$ cat src/rtl/golden_fifo.sv
// Synchronous FIFO with occupancy count. Writes while full are ignored unless
// a read happens on the same edge; reads while empty are ignored.
module golden_fifo #(
  parameter int WIDTH = 8,
  parameter int DEPTH = 4
) (
  input  logic                     clk,
  input  logic                     rst,
  input  logic                     wr_en,
  input  logic [WIDTH-1:0]         wr_data,
  input  logic                     rd_en,
  output logic [WIDTH-1:0]         rd_data,
  output logic [$clog2(DEPTH):0]   count,
  output logic                     full,
  output logic                     empty
);

  localparam int PW = $clog2(DEPTH);
  localparam int CW = PW + 1;

  logic [WIDTH-1:0] mem_q [DEPTH];
  logic [PW-1:0]    wptr_q, rptr_q;
  logic [CW-1:0]    count_q;
  logic             do_wr, do_rd;

  assign full    = (count_q == CW'(DEPTH));
  assign empty   = (count_q == '0);
  assign do_rd   = rd_en & ~empty;
  assign do_wr   = wr_en & (~full | do_rd);
  assign rd_data = mem_q[rptr_q];
  assign count   = count_q;

  // Storage array; contents are don't-care until written, so no reset
  always_ff @(posedge clk) begin
    if (do_wr) mem_q[wptr_q] <= wr_data;
  end

  // Pointers wrap naturally at the power-of-two depth; count tracks occupancy
  always_ff @(posedge clk) begin
    if (rst) begin
      wptr_q  <= '0;
      rptr_q  <= '0;
      count_q <= '0;
    end else begin
      if (do_wr) wptr_q <= wptr_q + PW'(1);
      if (do_rd) rptr_q <= rptr_q + PW'(1);
      case ({do_wr, do_rd})
        2'b10:   count_q <= count_q + CW'(1);
        2'b01:   count_q <= count_q - CW'(1);
        default: count_q <= count_q;
      endcase
    end
  end

endmodule

$ cat config.mk
export PLATFORM = ihp-sg13g2
export DESIGN_NAME = golden_fifo
export DESIGN_NICKNAME = d
export VERILOG_FILES = /design/src/rtl/golden_fifo.sv
export SDC_FILE = /design/constraint.sdc
export NUM_CORES = 1
export LEC_CHECK = 0
export BUFFER_PORTS_ARGS = -buffer_cell sg13g2_buf_1
export CORE_MARGIN = 35
export CORE_UTILIZATION = 50
export CTS_CLUSTER_SIZE = 4
export DETAILED_ROUTE_END_ITERATION = 12
export PLACE_DENSITY = 0.82
export SLEW_MARGIN = 20
export SYNTH_ARGS = -nofsm -noshare
export SYNTH_HDL_FRONTEND = slang
export SYNTH_SLANG_ARGS = --single-unit
$ cat constraint.sdc
create_clock -name clk -period 2.83 [get_ports clk]
set_input_delay 0.566 -clock clk [delete_from_list [all_inputs] [get_ports clk]]
set_output_delay 0.566 -clock clk [all_outputs]
set_load 0.01 [all_outputs]
$ cat ihp-sg13g2_excerpts/config.mk
# From ihp-sg13g2/config.mk (excerpt)
# The design's config.mk overrides what is set with ?=.
export DONT_USE_CELLS += \
sg13g2_lgcp_1 \
sg13g2_sighold \
sg13g2_slgcp_1 \
sg13g2_dfrbp_2
export IO_PLACER_V ?= Metal2
export IO_PLACER_H ?= Metal3
export CORE_MARGIN ?= 17.5
export PLACE_DENSITY ?= 0.65
export MIN_ROUTING_LAYER    ?= Metal2
export MAX_ROUTING_LAYER    ?= Metal5
$ cat ihp-sg13g2_excerpts/tech.lef
# From ihp-sg13g2/lef/sg13g2_tech.lef (excerpt)
LAYER Metal2
  TYPE ROUTING ;
  DIRECTION VERTICAL ;
  PITCH 0.48 ;
  WIDTH 0.20 ;
END Metal2
LAYER Metal3
  TYPE ROUTING ;
  DIRECTION HORIZONTAL ;
  PITCH 0.42 ;
  WIDTH 0.20 ;
END Metal3
LAYER Metal4
  TYPE ROUTING ;
  DIRECTION VERTICAL ;
  PITCH 0.48 ;
  WIDTH 0.20 ;
END Metal4
LAYER Metal5
  TYPE ROUTING ;
  DIRECTION HORIZONTAL ;
  PITCH 0.42 ;
  WIDTH 0.20 ;
END Metal5
# From ihp-sg13g2/lef/sg13g2_stdcell.lef (excerpt)
SITE CoreSite
  CLASS CORE ;
  SIZE 0.48 BY 3.78 ;
END CoreSite
$ cat ihp-sg13g2_excerpts/setRC.tcl
# From ihp-sg13g2/setRC.tcl (excerpt)
# kohm/um and pF/um, for estimates until the routed wires are extracted.
set_layer_rc -layer Metal2 -resistance 2.53519E-03 -capacitance 1.69121E-04
set_layer_rc -layer Metal3 -resistance 1.54329E-03 -capacitance 1.82832E-04
set_layer_rc -layer Metal4 -resistance 6.31424E-04 -capacitance 1.66454E-04
set_layer_rc -layer Metal5 -resistance 6.84051E-04 -capacitance 8.57431E-05
set_wire_rc -signal -resistance 2.07259E-03 -capacitance 1.73072E-04
set_wire_rc -clock -resistance 2.48603E-03 -capacitance 1.44812E-04
$ cat ihp-sg13g2_excerpts/cells.lib
/* Excerpt of the cell library that the flow read, with its values unchanged. Cells: for some kinds
   of gate, the type with the most total area after synthesis (run 1). Some cells of the worst setup
   path after layout (run 1) are included. Some of that path's arcs have their delay table, in full.
   Other cells, attributes and tables are omitted. */
/* ihp-sg13g2/lib/sg13g2_stdcell_typ_1p20V_25C.lib */
library (sg13g2_stdcell_typ_1p20V_25C) {
  delay_model : table_lookup;
  capacitive_load_unit (1,pf);
  leakage_power_unit : "1pW";
  time_unit : "1ns";
  voltage_unit : "1V";
  nom_temperature : 25;
  nom_voltage : 1.2;
  operating_conditions (sg13g2_stdcell_typ_1p20V_25C) {
    process : 1;
    temperature : 25;
    voltage : 1.2;
  }
  lu_table_template (TIMING_DELAY_7x7ds1) {
    variable_1 : input_net_transition;
    variable_2 : total_output_net_capacitance;
  }
  cell (sg13g2_a21oi_1) {
    area : 9.072;
    cell_leakage_power : 114.477;
    pin (Y) {
      direction : "output";
      function : "!((A1*A2)+B1)";
    }
    pin (A1) {
      direction : "input";
      capacitance : 0.00301392;
    }
    pin (A2) {
      direction : "input";
      capacitance : 0.00304949;
    }
    pin (B1) {
      direction : "input";
      capacitance : 0.00287829;
    }
  }
  cell (sg13g2_buf_1) {
    area : 7.2576;
    pin (X) {
      direction : "output";
      function : "A";
      timing () {
        related_pin : "A";
        timing_sense : positive_unate;
        timing_type : combinational;
        cell_fall (TIMING_DELAY_7x7ds1) {
          index_1 ("0.0186, 0.0966, 0.174, 0.3294, 0.6408, 1.263, 2.5074");
          index_2 ("0.001, 0.0234, 0.039, 0.0648, 0.108, 0.18, 0.3");
          values ( \
            "0.0526983, 0.107891, 0.142774, 0.200168, 0.296146, 0.455843, 0.722237", \
            "0.0854813, 0.142136, 0.177085, 0.234525, 0.330515, 0.491617, 0.756459", \
            "0.105421, 0.163464, 0.198522, 0.256115, 0.352066, 0.511884, 0.778005", \
            "0.132725, 0.194589, 0.229552, 0.287209, 0.383192, 0.54323, 0.809102", \
            "0.16867, 0.237272, 0.27227, 0.32979, 0.425438, 0.585066, 0.851331", \
            "0.212305, 0.292907, 0.329177, 0.387075, 0.482603, 0.641712, 0.908017", \
            "0.262584, 0.362418, 0.402889, 0.463657, 0.559591, 0.719389, 0.985341" \
          );
        }
      }
    }
    pin (A) {
      direction : "input";
      capacitance : 0.00226339;
    }
  }
  cell (sg13g2_dfrbpq_1) {
    area : 48.9888;
    cell_leakage_power : 510.516;
    pin (Q) {
      direction : "output";
      function : "IQ";
      timing () {
        related_pin : "CLK";
        timing_sense : non_unate;
        timing_type : rising_edge;
        cell_rise (TIMING_DELAY_7x7ds1) {
          index_1 ("0.0186, 0.0966, 0.174, 0.3294, 0.6408, 1.263, 2.5074");
          index_2 ("0.001, 0.0234, 0.039, 0.0648, 0.108, 0.18, 0.3");
          values ( \
            "0.156312, 0.221556, 0.264872, 0.336742, 0.456284, 0.655461, 0.98727", \
            "0.193883, 0.259702, 0.303134, 0.374646, 0.494267, 0.693571, 1.02603", \
            "0.219552, 0.28525, 0.328671, 0.400172, 0.519756, 0.718981, 1.05283", \
            "0.258003, 0.323679, 0.367198, 0.438686, 0.558207, 0.75734, 1.0894", \
            "0.313349, 0.378983, 0.422406, 0.494019, 0.613563, 0.812697, 1.14462", \
            "0.389671, 0.455303, 0.498808, 0.570266, 0.689911, 0.889149, 1.22102", \
            "0.492522, 0.55849, 0.601935, 0.673454, 0.793027, 0.992345, 1.32417" \
          );
        }
      }
    }
    pin (CLK) {
      direction : "input";
      capacitance : 0.00276968;
    }
    pin (D) {
      direction : "input";
      capacitance : 0.00141962;
    }
    pin (RESET_B) {
      direction : "input";
      capacitance : 0.00508666;
    }
    ff (IQ,IQN) {
      clear : "RESET_B'";
      clocked_on : "CLK";
      next_state : "D";
    }
  }
  cell (sg13g2_mux2_1) {
    area : 18.144;
    cell_leakage_power : 246.339;
    pin (X) {
      direction : "output";
      function : "(!S*A0)+(S*A1)";
    }
    pin (A0) {
      direction : "input";
      capacitance : 0.00278055;
    }
    pin (A1) {
      direction : "input";
      capacitance : 0.00288461;
    }
    pin (S) {
      direction : "input";
      capacitance : 0.00505031;
    }
  }
  cell (sg13g2_nor2_1) {
    area : 7.2576;
    cell_leakage_power : 82.9235;
    pin (Y) {
      direction : "output";
      function : "!(A+B)";
    }
    pin (A) {
      direction : "input";
      capacitance : 0.00304068;
    }
    pin (B) {
      direction : "input";
      capacitance : 0.00291906;
    }
  }
  cell (sg13g2_xor2_1) {
    area : 14.5152;
    cell_leakage_power : 184.817;
    pin (X) {
      direction : "output";
      function : "(A^B)";
    }
    pin (A) {
      direction : "input";
      capacitance : 0.00574527;
    }
    pin (B) {
      direction : "input";
      capacitance : 0.00513561;
    }
  }
}
After elaboration in Yosys (flattened, before gate mapping)
Memory sizes are Yosys's and may differ from the RTL's. A register that Yosys moved wholly into a read port is not among the register bits.
Cells that the tools add are included.
{ "op_classes": {"addsub": 4, "n_eq_ne": 3, "n_mux": 5, "n_bitwise": 5, "reduce_logical": 2} }
{ "op_table": {"columns": ["cell", "n"], "rows": [
  ["$pmux W3 S2", 1],
  ["$add A2 B1 Y2 const B", 2],
  ["$mux W2", 2],
  ["$add A3 B1 Y3 const B", 1],
  ["$eq A3 B3 Y1 const B", 1],
  ["$logic_not A3 Y1", 1],
  ["$sub A3 B1 Y3 const B", 1],
  ["$and A1 B1 Y1", 2],
  ["$eq A2 B1 Y1 const B", 1],
  ["$eq A2 B2 Y1 const B", 1],
  ["$mux W1", 2],
  ["$not A1 Y1", 2],
  ["$reduce_bool A2 Y1", 1],
  ["$or A1 B1 Y1", 1]
]} }
{ "totals": {"register_bits": 7, "mem_bits_rw": 32, "out_inout_bits": 13, "n_memories": 1} }
{ "mem_list": {"columns": ["memory", "depth", "width", "rd", "rd_clocked_by_memory_dff", "write_ports", "line", "rtl"], "rows": [
  ["mem_q", 4, 8, 1, 1, 1, "21", "logic [WIDTH-1:0] mem_q [DEPTH];"]
]} }

Depth between registers and ports, before layout
Gate-level depths: netlist (run 1).
{ "logic_depth": {"ltp_word": 7, "mapped_depth": 4} }

Least setup slack after synthesis (run 1)
OpenSTA, ideal clock, no wires.
{ "synth_timing": {"kind": "input to register", "startpoint": "in rd_en", "endpoint": "mem mem_q[0][0]", "setup_time_ns": 0.122, "arrival_ns": 1.217, "slack_ns": 1.492, "stages": 4, "n_path_buf": 0, "path_cell_list": "or2_1 > o21ai_1 > nor3_2 > mux2_1"} }
{ "synth_between": {"elab_chain_len": 5} }
{ "synth_lines": {"columns": ["element", "line", "rtl"], "rows": [
  ["start, declared", "11", "input logic rd_en,"],
  ["$and A1 B1 Y1", "28", "assign do_rd = rd_en & ~empty;"],
  ["$or A1 B1 Y1", "29", "assign do_wr = wr_en & (~full | do_rd);"],
  ["$and A1 B1 Y1", "29", null],
  ["$mux W1", "35", "if (do_wr) mem_q[wptr_q] <= wr_data;"],
  ["$mux W1 (not written as such)", "35", null],
  ["end, declared", "21", null]
]} }
No other way between the ends.

The excerpt's cells in the synthesized netlist (run 1)
{ "synth_cells_by_type": {"columns": ["lib_cell", "n", "total_area_um2"], "rows": [
  ["dfrbpq_1", 41, 2008.5],
  ["mux2_1", 32, 580.6],
  ["nor2_1", 8, 58.1],
  ["xor2_1", 3, 43.5],
  ["a21oi_1", 4, 36.3],
  ["buf_1", 2, 14.5],
  ["other types (20)", 37, 613.3],
  ["total", 127, 3354.8]
]} }

Cell delays on the worst setup path of the routed design (run 1)
Extracted parasitics: loads include the wires, and delays are computed at the effective capacitance, not at the whole load.
{ "layout_path_start": {"kind": "register to output", "launch_clk_at_ns": 0.2224} }
{ "layout_arcs": {"columns": ["lib_cell", "arc", "edge_in_out", "wire_delay_in_ns", "input_slew_ns", "load_cap_pF", "arc_delay_ns"], "rows": [
  ["dfrbpq_1", "CLK to Q", "rise to rise", 0.0000, 0.0403, 0.1045, 0.4549],
  ["mux4_1", "S0 to X", "rise to fall", 0.0034, 0.4246, 0.0047, 0.3272],
  ["buf_1", "A to X", "fall to fall", 0.0001, 0.0510, 0.0161, 0.1038]
]} }
{ "layout_capture": {"arrival_ns": 1.1121, "required_time_ns": 2.2640, "slack_ns": 1.1519} }

==> metrics.md, run 1 <==
| Metric | Value |
|---|---|
| Cell leakage power | `159 nW` |
| Count of endpoints failing setup in the final report | `0` |
| Number of clock buffers inserted by TritonCTS | `9` |
| Io pins | `25` |
| Period Utilization, post-route | `59.3%` |
| Grt total ovfl | `0` |
| Iteration-0 DRC Markers | `73` |
| DRC viols | `0` |
| Number of diodes | `0` |
| Reg2Reg Launch Point | `count[2]$_SDFFE_PP0P_` |
| Part of the Yosys area used for sequential elements | `59.9%` |
| Pin count of the biggest net entering global routing | `9` |
| Layout Area Growth over Synthesis | `18.9%` |
| Post-Place Cell Area | `0.00382 mm²` |
| Height of the die | `152 µm` |
| Hold slack final | `0.321 ns` |
| Count of buffering cells on the critical path with inverters included | `1` |
| Final Total Pwr | `1.49 mW` |
| Nature of the critical path endpoint | `output port` |
| Worst hold endpoint | `mem_q[1][0]$_DFFE_PP_` |
| Slew Viols, Final | `0` |
| Post-Synthesis Cell Area | `0.00335 mm²` |
| Count of final hold-check violations | `0` |
| Overall routing resource usage | `3.36%` |
| Worst r2r dst | `mem_q[2][3]$_DFFE_PP_` |
| Unrepaired setup endpoints after global routing | `false` |
| Synth cell types | `26` |
| DR WL/cell | `26.8 µm` |
| Top_reg_cell synth | `sg13g2_dfrbpq_1` |
| Post-route cell area | `0.00399 mm²` |
| Share of layout cells above drive strength 1 | `7.25%` |
| Overall die width | `152 µm` |
| Layout Nets | `214` |
| Maximum cell stage delay along the critical path | `0.45 ns` |
| Post-CTS Hold Fix Bufs | `0` |
| Mean instance size in the synthesized netlist | `26.4 µm²` |
| Clock latency at the later pin of the worst-skew pair | `0.23 ns` |
| Maximum level of the CTS H-tree | `3` |
| VDD IR-drop max | `917 µV` |
| Vias | `1126` |
| Endpoint arrival time on the critical path | `1.11 ns` |
| Area enclosed by the die boundary | `0.0231 mm²` |
| Via/cell ratio | `5.44` |
| Total Neg Setup Slack | `0 ns` |
| Count of standard-cell rows | `20` |
| Wire length of the first global-routing pass | `8600 µm` |
| Post-CTS repair timing setup buffer count | `0` |
| Result of the run | `completed` |
| Count of non-filler cells in the finished layout | `207` |
| Total half-perimeter wirelength after legalization and detailed placement | `4300 µm` |
| Num Clock Sinks | `41` |
| Initial antenna violation count | `0` |
| Reported max-cap violation count | `0` |
| Startpoint of the tightest hold check path | `mem_q[1][0]$_DFFE_PP_` |
| Bufs on Longest Clock Path | `2` |
| Slew Limit Headroom | `82.0%` |
| Post-CTS Resized | `0` |
| Placed insts | `191` |
| Filler cell count | `285` |
| Biggest fanout along the worst timing path | `8` |
| Clock-pin slew reported for the worst setup and hold paths after clock tree synthesis | `0.04 ns` |
| Routed Wire Length | `5540 µm` |
| Endpoint required time on the critical path | `2.26 ns` |
| Pre-CTS setup slack | `1.12 ns` |
| Number of max-fanout violations in the final report | `0` |
| Flip-flop and latch count after synthesis | `41` |
| Timing-limited maximum frequency | `596 MHz` |
| Worst setup path category | `reg -> out` |
| Cell count after synthesis | `127` |
| Initial cell density of the core | `54.4%` |
| Crit path time final | `1.68 ns` |
| Final worst clock skew | `0.00345 ns` |
| Placer Congestion | `0.489` |
| Crit-path slowest cell | `sg13g2_dfrbpq_1` |
| Count of input and output buffers | `24` |
| Count of cells along the worst register-to-register path | `4` |
| Pwr Density | `375 mW/mm²` |
| Dominant delay contributor by cell family on the critical path | `flip-flops` |
| TritonCTS clock tree | `built` |
| Number of global-route vias before repair | `1259` |
| Final Worst Setup Slack | `1.15 ns` |
| Critical Path Start Type | `flop` |
| Post-route antenna net violation count | `0` |
| Number of well taps | `0` |
| Router iterations before antenna repair | `4` |
| Core region area | `0.00617 mm²` |
| Final Core Density | `64.6%` |
| Number of warnings reported in the yosys synthesis log | `1` |
| Worst-Margin Slew | `0.451 ns` |
| Internal reg-to-reg setup slack | `1.60 ns` |
| Type of the most critical hold path | `reg -> reg` |
| Chain of cells forming the critical path | `mux4_1 -> buf_1` |
| CTS Root Cell | `sg13g2_buf_4` |
| Hold depth | `1` |
==> report_power, final <==
group | internal, mW | total [mW] | switching (mW)
clock network | 0.124 | 0.256 | 0.131
logic | 0.123 | 0.192 | 0.0689
registers | 0.986 | 1.05 | 0.0605
==> layout make-up <==
cell class / instances / area, µm² / share of cell area (%)
sequential: 41 / 2010 / 50.4
timing repair buffer: 26 / 189 / 4.73
tie: 41 / 298 / 7.46
clock inverter: 7 / 38.1 / 0.955
inverter: 1 / 5.44 / 0.136
clock buffer: 9 / 131 / 3.28
multi-input combinational: 82 / 1320 / 33.1
==> state kept, by name (all words and copies together), names as in the netlist, named ones only <==
signal	flops
wptr_q	2
rptr_q	2
mem_q	32
count	3
==> cell families after synthesis <==
| group | synth area share, % |
|---|---|
| other cells | 0.216 |
| buf+inv | 0.595 |
| mux | 26.4 |
| simple gates | 8.49 |
| compound gates | 2.27 |
| flops | 59.9 |
| xor+xnor | 2.16 |
==> cell usage in the layout (no fill, tap or decap), types with 2 or more instances in the layout <==
master | netlist | routed
sg13g2_a21oi_1 | 4 | 4
sg13g2_buf_1 | 2 | 26
sg13g2_buf_4 | 0 | 9
sg13g2_dfrbpq_1 | 41 | 41
sg13g2_inv_1 | 1 | 8
sg13g2_mux2_1 | 32 | 32
sg13g2_mux4_1 | 8 | 8
sg13g2_nand2_1 | 2 | 2
sg13g2_nand2b_1 | 2 | 2
sg13g2_nand3_1 | 2 | 2
sg13g2_nor2_1 | 8 | 8
sg13g2_nor2_2 | 2 | 2
sg13g2_nor2b_1 | 3 | 3
sg13g2_nor3_2 | 2 | 2
sg13g2_o21ai_1 | 3 | 3
sg13g2_tiehi | 1 | 41
sg13g2_xnor2_1 | 2 | 2
sg13g2_xor2_1 | 3 | 3
==> cells in the mapped netlist (all sizes together), types with 2 or more instances <==
master / number / area [µm²]
xor2: 3 / 43.5
o21ai: 3 / 27.2
nand3: 2 / 18.1
mux2: 32 / 581
nand2b: 3 / 32.7
xnor2: 2 / 29.0
nor3: 3 / 41.7
nor2b: 3 / 27.2
buf: 2 / 14.5
nand2: 2 / 14.5
mux4: 8 / 305
a21oi: 4 / 36.3
dfrbpq: 41 / 2010
nor2: 10 / 79.8
==> worst max path at each step <==
stage / from / end / slack (ns) / cells past startpoint
2_1_floorplan: rd_en / mem_q[0][0]$_DFFE_PP_ / 1.49 / 4
3_3_place_gp: rd_en / mem_q[2][1]$_DFFE_PP_ / 1.16 / 5
3_5_place_dp: rd_en / mem_q[2][3]$_DFFE_PP_ / 1.12 / 5
4_1_cts: flop / rd_data[5] / 1.12 / 2
5_1_grt: flop / rd_data[5] / 1.08 / 2
6_report: flop / rd_data[5] / 1.15 / 2
==> worst register-to-register path, stage by stage (launching register included) <==
cell and delay, ns:
sg13g2_dfrbpq_1 0.24, sg13g2_nand2b_2 0.08, sg13g2_o21ai_1 0.14, sg13g2_nor3_2 0.39, sg13g2_mux2_1 0.25
==> per-layer routing <==
layer   routed length, µm  track usage, %  share of wire (%)
Metal2               3170            8.44                 57
Metal3               2260            5.31                 41
Metal4                104               0                1.9
Metal5                  0               0                  0
No activity file was read; power rests on OpenSTA's default activity.
==> run 2, diff against run 1 <==
Settings changed: ABC_AREA set to 1, PLACE_DENSITY 0.82 to 0.84.
Clock period 2.83 ns to 1.3 ns, I/O delays scaled along.
==> run 2 against run 1 <==
  * Via count rose by 36%
  * Global-route usage rose by 0.22 points
  * Count of clock-buffer cells in the layout did not move
  * Non-clock buffer count rose by 12
  * Setup slack got worse by 1.0 ns
  * Core utilization fell by 2.5 points
  * Synthesized area rose by 6.6%
  * Final cell count rose by 45%
  * Combinational power rose to 2.8 times the previous value
  * Flip-flop and latch count did not move
  * Wire length rose by 9.7%
  * Critical path type unchanged
  * Largest power group unchanged
==> metrics.md, run 2 <==
| Metric | Value |
|---|---|
| Unrepaired setup endpoints after global routing | `false` |
| Flip-flop and latch count after synthesis | `41` |
| Worst r2r dst | `mem_q[1][1]$_DFFE_PP_` |
| Bufs on Longest Clock Path | `2` |
| Endpoint required time on the critical path | `1.04 ns` |
| Top_reg_cell synth | `sg13g2_dfrbpq_1` |
| Critical path endpoint | `rd_data[2]` |
| Area share of the largest cell type after synthesis | `56.2%` |
| Number of warnings reported in the yosys synthesis log | `1` |
| Clock-pin slew reported for the worst setup and hold paths after clock tree synthesis | `0.05 ns` |
| Pin count of the biggest net entering global routing | `9` |
| Layout Nets | `308` |
| Yosys top cell by area | `sg13g2_dfrbpq_1` |
| Count of buffering cells on the critical path with inverters included | `2` |
| Post-route antenna net violation count | `0` |
| Crit-path slowest cell | `sg13g2_dfrbpq_1` |
| Number of clock buffers inserted by TritonCTS | `9` |
| Count of final hold-check violations | `0` |
| Via/cell ratio | `5.09` |
| Endpoint arrival time on the critical path | `0.92 ns` |
| DR WL/cell | `20.2 µm` |
| Io pins | `25` |
| Maximum level of the CTS H-tree | `3` |
| Overall routing resource usage | `3.58%` |
| Core region area | `0.00671 mm²` |
| Post-Synthesis Cell Area | `0.00358 mm²` |
| Placed insts | `285` |
| Nature of the critical path endpoint | `output port` |
| Most frequently used cell type in the post-synthesis netlist | `sg13g2_dfrbpq_1` |
| Area of combinational cells with multiple inputs | `0.00129 mm²` |
| Result of the run | `completed` |
| Commonest non-fill, non-tap cells in the layout | `41 x sg13g2_dfrbpq_1, 41 x sg13g2_tiehi, 39 x sg13g2_nand2_1, 35 x sg13g2_buf_1, 29 x sg13g2_a21oi_1` |
| VDD IR-drop max | `4900 µV` |
| Type of the most critical hold path | `in -> reg` |
| Placer Congestion | `0.469` |
| DRC viols | `0` |
| Dominant delay contributor by cell family on the critical path | `buffers and inverters` |
| TritonCTS clock tree | `built` |
| Chain of cells forming the critical path | `buf_1 -> a21oi_1 -> a22oi_1 -> buf_1` |
| Final Core Density | `62.1%` |
| Number of max-fanout violations in the final report | `0` |
| Synth cell types | `23` |
| Clock latency at the later pin of the worst-skew pair | `0.23 ns` |
| Most Frequent Cell on Critical Path | `sg13g2_buf_1` |
| Biggest fanout along the worst timing path | `8` |
| Cell leakage power | `180 nW` |
| Filler cell count | `347` |
| Part of the Yosys area used for sequential elements | `56.2%` |
| Register Area | `0.00201 mm²` |
| Height of the die | `155 µm` |
| Timing-limited maximum frequency | `846 MHz` |
| Pwr Density | `789 mW/mm²` |
| Reg2Reg Launch Point | `count[1]$_SDFFE_PP0P_` |
| Grt total ovfl | `0` |
| Worst-Margin Slew | `0.191 ns` |
| CTS Root Cell | `sg13g2_buf_4` |
| Number of diodes | `0` |
| Routed Wire Length | `6080 µm` |
| Reported max-cap violation count | `0` |
| Num Clock Sinks | `41` |
| Number of global-route vias before repair | `1611` |
| Post-CTS repair timing setup buffer count | `0` |
| Internal reg-to-reg setup slack | `0.19 ns` |
| Post-Place Cell Area | `0.00400 mm²` |
| Maximum cell stage delay along the critical path | `0.20 ns` |
| Count of input and output buffers | `24` |
| Final Worst Setup Slack | `0.118 ns` |
| Critical path depth | `4` |
| Leading cell types by total area after synthesis | `sg13g2_dfrbpq_1 56%, sg13g2_nand2_1 7.9%, sg13g2_a21oi_1 7.4%` |
| Number of flip-flops in the largest register | `32` |
| Share of layout cells above drive strength 1 | `10.3%` |
| Layout Area Growth over Synthesis | `16.5%` |
| Total Neg Setup Slack | `0 ns` |
| Most instantiated cells after synthesis | `41 x sg13g2_dfrbpq_1, 39 x sg13g2_nand2_1, 29 x sg13g2_a21oi_1, 19 x sg13g2_inv_1, 18 x sg13g2_nor2_1` |
| Post-route cell area | `0.00417 mm²` |
| Cell count after synthesis | `216` |
| Slew Viols, Final | `0` |
| Count of cells along the worst register-to-register path | `7` |
| Count of standard-cell rows | `21` |
| Total half-perimeter wirelength after legalization and detailed placement | `4800 µm` |
| Post-CTS Hold Fix Bufs | `0` |
| Count of non-filler cells in the finished layout | `301` |
| Mean instance size in the synthesized netlist | `16.6 µm²` |
| Pre-CTS setup slack | `0.0989 ns` |
| Count of endpoints failing setup in the final report | `0` |
| Initial antenna violation count | `0` |
| Iteration-0 DRC Markers | `56` |
| Slew Limit Headroom | `92.4%` |
| Largest register by flop count | `mem_q` |
| Initial cell density of the core | `53.3%` |
| Final worst clock skew | `0.00428 ns` |
| Vias | `1532` |
| Wire length of the first global-routing pass | `9680 µm` |
| Router iterations before antenna repair | `4` |
| Area enclosed by the die boundary | `0.0239 mm²` |
| Crit path time final | `1.18 ns` |
| Overall die width | `155 µm` |
| Worst setup path category | `reg -> out` |
| Number of well taps | `0` |
| Critical Path Start Type | `flop` |
| Period Utilization, post-route | `90.9%` |
## run 2: cell types whose count changed in the layout (fill, tap and decap cells not counted), sizes merged, moves of 5 or more
cell	change
nor2	+14
nor3	+5
mux4	-8
a21oi	+29
a22oi	+8
nand2	+42
inv	+20
o21ai	+13
mux2	-31
buf	+12
## run 2: area by class of cell
class	instances	share of cell area [%]
Clock buffer	9	3.13
Sequential cell	41	48.2
Tie cell	41	7.14
Timing Repair Buffer	38	6.75
Multi-Input combinational cell	144	31.0
Inverter	21	2.92
Clock inverter	7	0.914
## run 2: metrics by stage
step / total power, mW / hold WS [ns]
global placement: 2.72 / 0.280
finish: 3.29 / 0.251
CTS: 3.31 / 0.244
global route: 3.45 / 0.246
floorplan: 2.56 / 0.267
detailed placement: 2.75 / 0.283
## run 2: timing repair
item                                    4_1_cts  5_1_grt
resized for setup                             0        2
endpoints found under the hold margin         0        0
endpoints found under the setup margin        0        2
## run 2: layer usage
layer / wire [µm] / track usage [%] / share of wire (%) / up-vias
Metal3: 2540 / 5.69 / 42 / 28
Metal1: - / - / - / 869
Metal4: 141 / 0 / 2.3 / 0
Metal5: 0 / 0 / 0 / -
Metal2: 3390 / 8.95 / 56 / 635
## run 2: cell families after synthesis
family | after synthesis | synth area share [%]
buf+inv | 30 | 7.56
xor+xnor | 1 | 0.406
simple gates | 85 | 19.7
flops | 41 | 56.2
other cells | 1 | 0.203
mux | 1 | 0.507
compound gates | 57 | 15.5
## run 2: worst register-to-register path: stages, from the launching register on
cell	delay, ns
sg13g2_dfrbpq_1	0.24
sg13g2_nor2_2	0.08
sg13g2_nand3_1	0.06
sg13g2_nand2_2	0.10
sg13g2_nor3_2	0.16
sg13g2_buf_1	0.23
sg13g2_nor2_1	0.07
sg13g2_a21oi_1	0.06
## run 2: how the worst min path moves through the flow
stage                                      from               endpoint  depth (start not counted)
final                                wr_data[4]  mem_q[0][4]$_DFFE_PP_                          3
after global routing                 wr_data[5]  mem_q[0][5]$_DFFE_PP_                          3
after CTS                            wr_data[4]  mem_q[0][4]$_DFFE_PP_                          3
after detailed placement  mem_q[2][6]$_DFFE_PP_  mem_q[2][6]$_DFFE_PP_                          2
after global placement    mem_q[3][2]$_DFFE_PP_  mem_q[3][2]$_DFFE_PP_                          2
after floorplan           mem_q[2][0]$_DFFE_PP_  mem_q[2][0]$_DFFE_PP_                          2
## run 2: where the power goes
group          switching [mW]  internal [mW]
Clock                   0.294          0.270
Sequential              0.110           2.07
Combinational           0.322          0.217
Total                   0.726           2.56
==> run 3, diff against run 2 <==
Settings changed: CELL_PAD_IN_SITES_DETAIL_PLACEMENT set to 2, CELL_PAD_IN_SITES_GLOBAL_PLACEMENT set to 2, CORE_ASPECT_RATIO set to 0.75, CORE_UTILIZATION 50 to 35, PLACE_DENSITY 0.84 to 0.87.
==> run 3 against run 2 <==
  * Core utilization shrank 19 points
  * Critical endpoint is now rd_data[4]
  * Register-to-register slack lost 0.02 ns
  * Critical path type unchanged
  * Critical path depth did not move
  * Flip-flop and latch count unchanged
  * Sequential share of layout area down 0.25 points
  * Largest power group unchanged
  * Global-route usage is 0.25 points higher
==> metrics.md, run 3 (synthesis results as in run 2) <==
| Metric | Value |
|---|---|
| Vias | `1588` |
| Biggest fanout along the worst timing path | `8` |
| Total Neg Setup Slack | `0 ns` |
| DR WL/cell | `26.1 µm` |
| Crit-path slowest cell | `sg13g2_buf_1` |
| Core region area | `0.00970 mm²` |
| Post-route antenna net violation count | `0` |
| Worst-Margin Slew | `0.209 ns` |
| Type of the most critical hold path | `in -> reg` |
| Iteration-0 DRC Markers | `42` |
| Routed Wire Length | `7850 µm` |
| Count of input and output buffers | `24` |
| Largest register by flop count | `mem_q` |
| Count of cells along the worst register-to-register path | `7` |
| Number of well taps | `0` |
| Pin count of the biggest net entering global routing | `9` |
| Overall die width | `187 µm` |
| Clock-pin slew reported for the worst setup and hold paths after clock tree synthesis | `0.05 ns` |
| Initial cell density of the core | `36.9%` |
| Critical path endpoint | `rd_data[4]` |
| Overall routing resource usage | `3.82%` |
| Result of the run | `completed` |
| Num Clock Sinks | `41` |
| Nature of the critical path endpoint | `output port` |
| Crit path time final | `1.19 ns` |
| Initial antenna violation count | `0` |
| Maximum level of the CTS H-tree | `3` |
| Worst r2r dst | `mem_q[1][0]$_DFFE_PP_` |
| Height of the die | `158 µm` |
| Via/cell ratio | `5.28` |
| Cell leakage power | `348 nW` |
| Period Utilization, post-route | `91.3%` |
| DRC viols | `0` |
| Count of endpoints failing setup in the final report | `0` |
| Number of flip-flops in the largest register | `32` |
| Post-CTS Hold Fix Bufs | `0` |
| Count of standard-cell rows | `22` |
| Slew Viols, Final | `0` |
| Count of non-filler cells in the finished layout | `301` |
| Area enclosed by the die boundary | `0.0294 mm²` |
| Endpoint required time on the critical path | `1.04 ns` |
| Bufs on Longest Clock Path | `2` |
| Layout Area Growth over Synthesis | `17.1%` |
| Internal reg-to-reg setup slack | `0.17 ns` |
| Number of diodes | `0` |
| Placed insts | `285` |
| Unrepaired setup endpoints after global routing | `false` |
| Wire length of the first global-routing pass | `12400 µm` |
| Placer Congestion | `0.482` |
| CTS Root Cell | `sg13g2_buf_4` |
| Grt total ovfl | `0` |
| Maximum cell stage delay along the critical path | `0.20 ns` |
| Total half-perimeter wirelength after legalization and detailed placement | `6050 µm` |
| Slew Limit Headroom | `91.7%` |
| Number of global-route vias before repair | `1850` |
| Number of clock buffers inserted by TritonCTS | `9` |
| Worst setup path category | `reg -> out` |
| Critical Path Start Type | `flop` |
| Router iterations before antenna repair | `4` |
| Final worst clock skew | `0.00246 ns` |
| Io pins | `25` |
| Count of final hold-check violations | `0` |
| Clock latency at the later pin of the worst-skew pair | `0.23 ns` |
| Pwr Density | `800 mW/mm²` |
| TritonCTS clock tree | `built` |
| Endpoint arrival time on the critical path | `0.93 ns` |
| Number of max-fanout violations in the final report | `0` |
| Filler cell count | `679` |
| Chain of cells forming the critical path | `buf_1 -> a21oi_1 -> a22oi_1 -> buf_2` |
| Share of layout cells above drive strength 1 | `12.3%` |
| Reg2Reg Launch Point | `count[0]$_SDFFE_PP0P_` |
| Timing-limited maximum frequency | `842 MHz` |
| Reported max-cap violation count | `0` |
| Layout Nets | `308` |
| Commonest non-fill, non-tap cells in the layout | `41 x sg13g2_dfrbpq_1, 41 x sg13g2_tiehi, 39 x sg13g2_nand2_1, 30 x sg13g2_buf_1, 29 x sg13g2_a21oi_1` |
| VDD IR-drop max | `6630 µV` |
[run 3: layout make-up]
type,instances,area (µm²),area share (%)
Timing Repair Buffer,38,301,7.19
Clock inverter,7,38.1,0.909
Multi-Input combinational cell,144,1290,30.8
Clock buffer,9,131,3.12
Tie cell,41,298,7.10
Sequential cell,41,2010,47.9
Inverter,21,123,2.94
[run 3: metal layers]
layer / wire length [µm] / up-vias / global-route usage, %
Metal5: 0 / - / 0
Metal4: 29 / 0 / 0
Metal3: 3430 / 8 / 6.12
Metal2: 4380 / 712 / 9.54
Metal1: - / 868 / -
[run 3: how the worst min path moves through the flow]
stage | from | end | slack, ns | cells after the start
after floorplan | mem_q[2][0]$_DFFE_PP_ | mem_q[2][0]$_DFFE_PP_ | 0.27 | 2
after global placement | mem_q[3][1]$_DFFE_PP_ | mem_q[3][1]$_DFFE_PP_ | 0.28 | 2
after detailed placement | mem_q[2][7]$_DFFE_PP_ | mem_q[2][7]$_DFFE_PP_ | 0.29 | 2
after CTS | wr_data[7] | mem_q[1][7]$_DFFE_PP_ | 0.25 | 3
after global routing | wr_data[5] | mem_q[0][5]$_DFFE_PP_ | 0.25 | 3
final | wr_data[3] | mem_q[0][3]$_DFFE_PP_ | 0.26 | 3
[run 3: worst max-delay path, delay by kind of cell, from the launching register on]
family | cells | cell delay [ns]
flip-flops | 1 | 0.19
buffers and inverters | 2 | 0.31
AO/OA/AOI/OAI | 2 | 0.19
[run 3: repair_timing]
| action | CTS | global route |
|---|---|---|
| resized for setup | 1 | 8 |
| pin swaps | 0 | 1 |
| gates cloned | 0 | 0 |
| setup buffers | 0 | 0 |
| endpoints found under the setup margin | 3 | 11 |
[run 3: stage by stage]
stage	power (mW)	setup slack (ns)	cell area [µm²]	utilization, %	hold WS, ns
2_1_floorplan	2.56	0.338	3870	-	0.267
3_3_place_gp	2.75	0.0950	4000	41.2	0.278
3_5_place_dp	2.79	0.0335	4000	41.2	0.289
4_1_cts	3.38	0.0114	4170	43.0	0.253
5_1_grt	3.52	0.00210	4190	43.2	0.250
6_report	3.35	0.113	4190	43.2	0.261
[run 3: where the power goes]
group          internal, mW  switching, mW
combinational         0.228          0.350
clock                 0.271          0.310
sequential             2.07          0.119
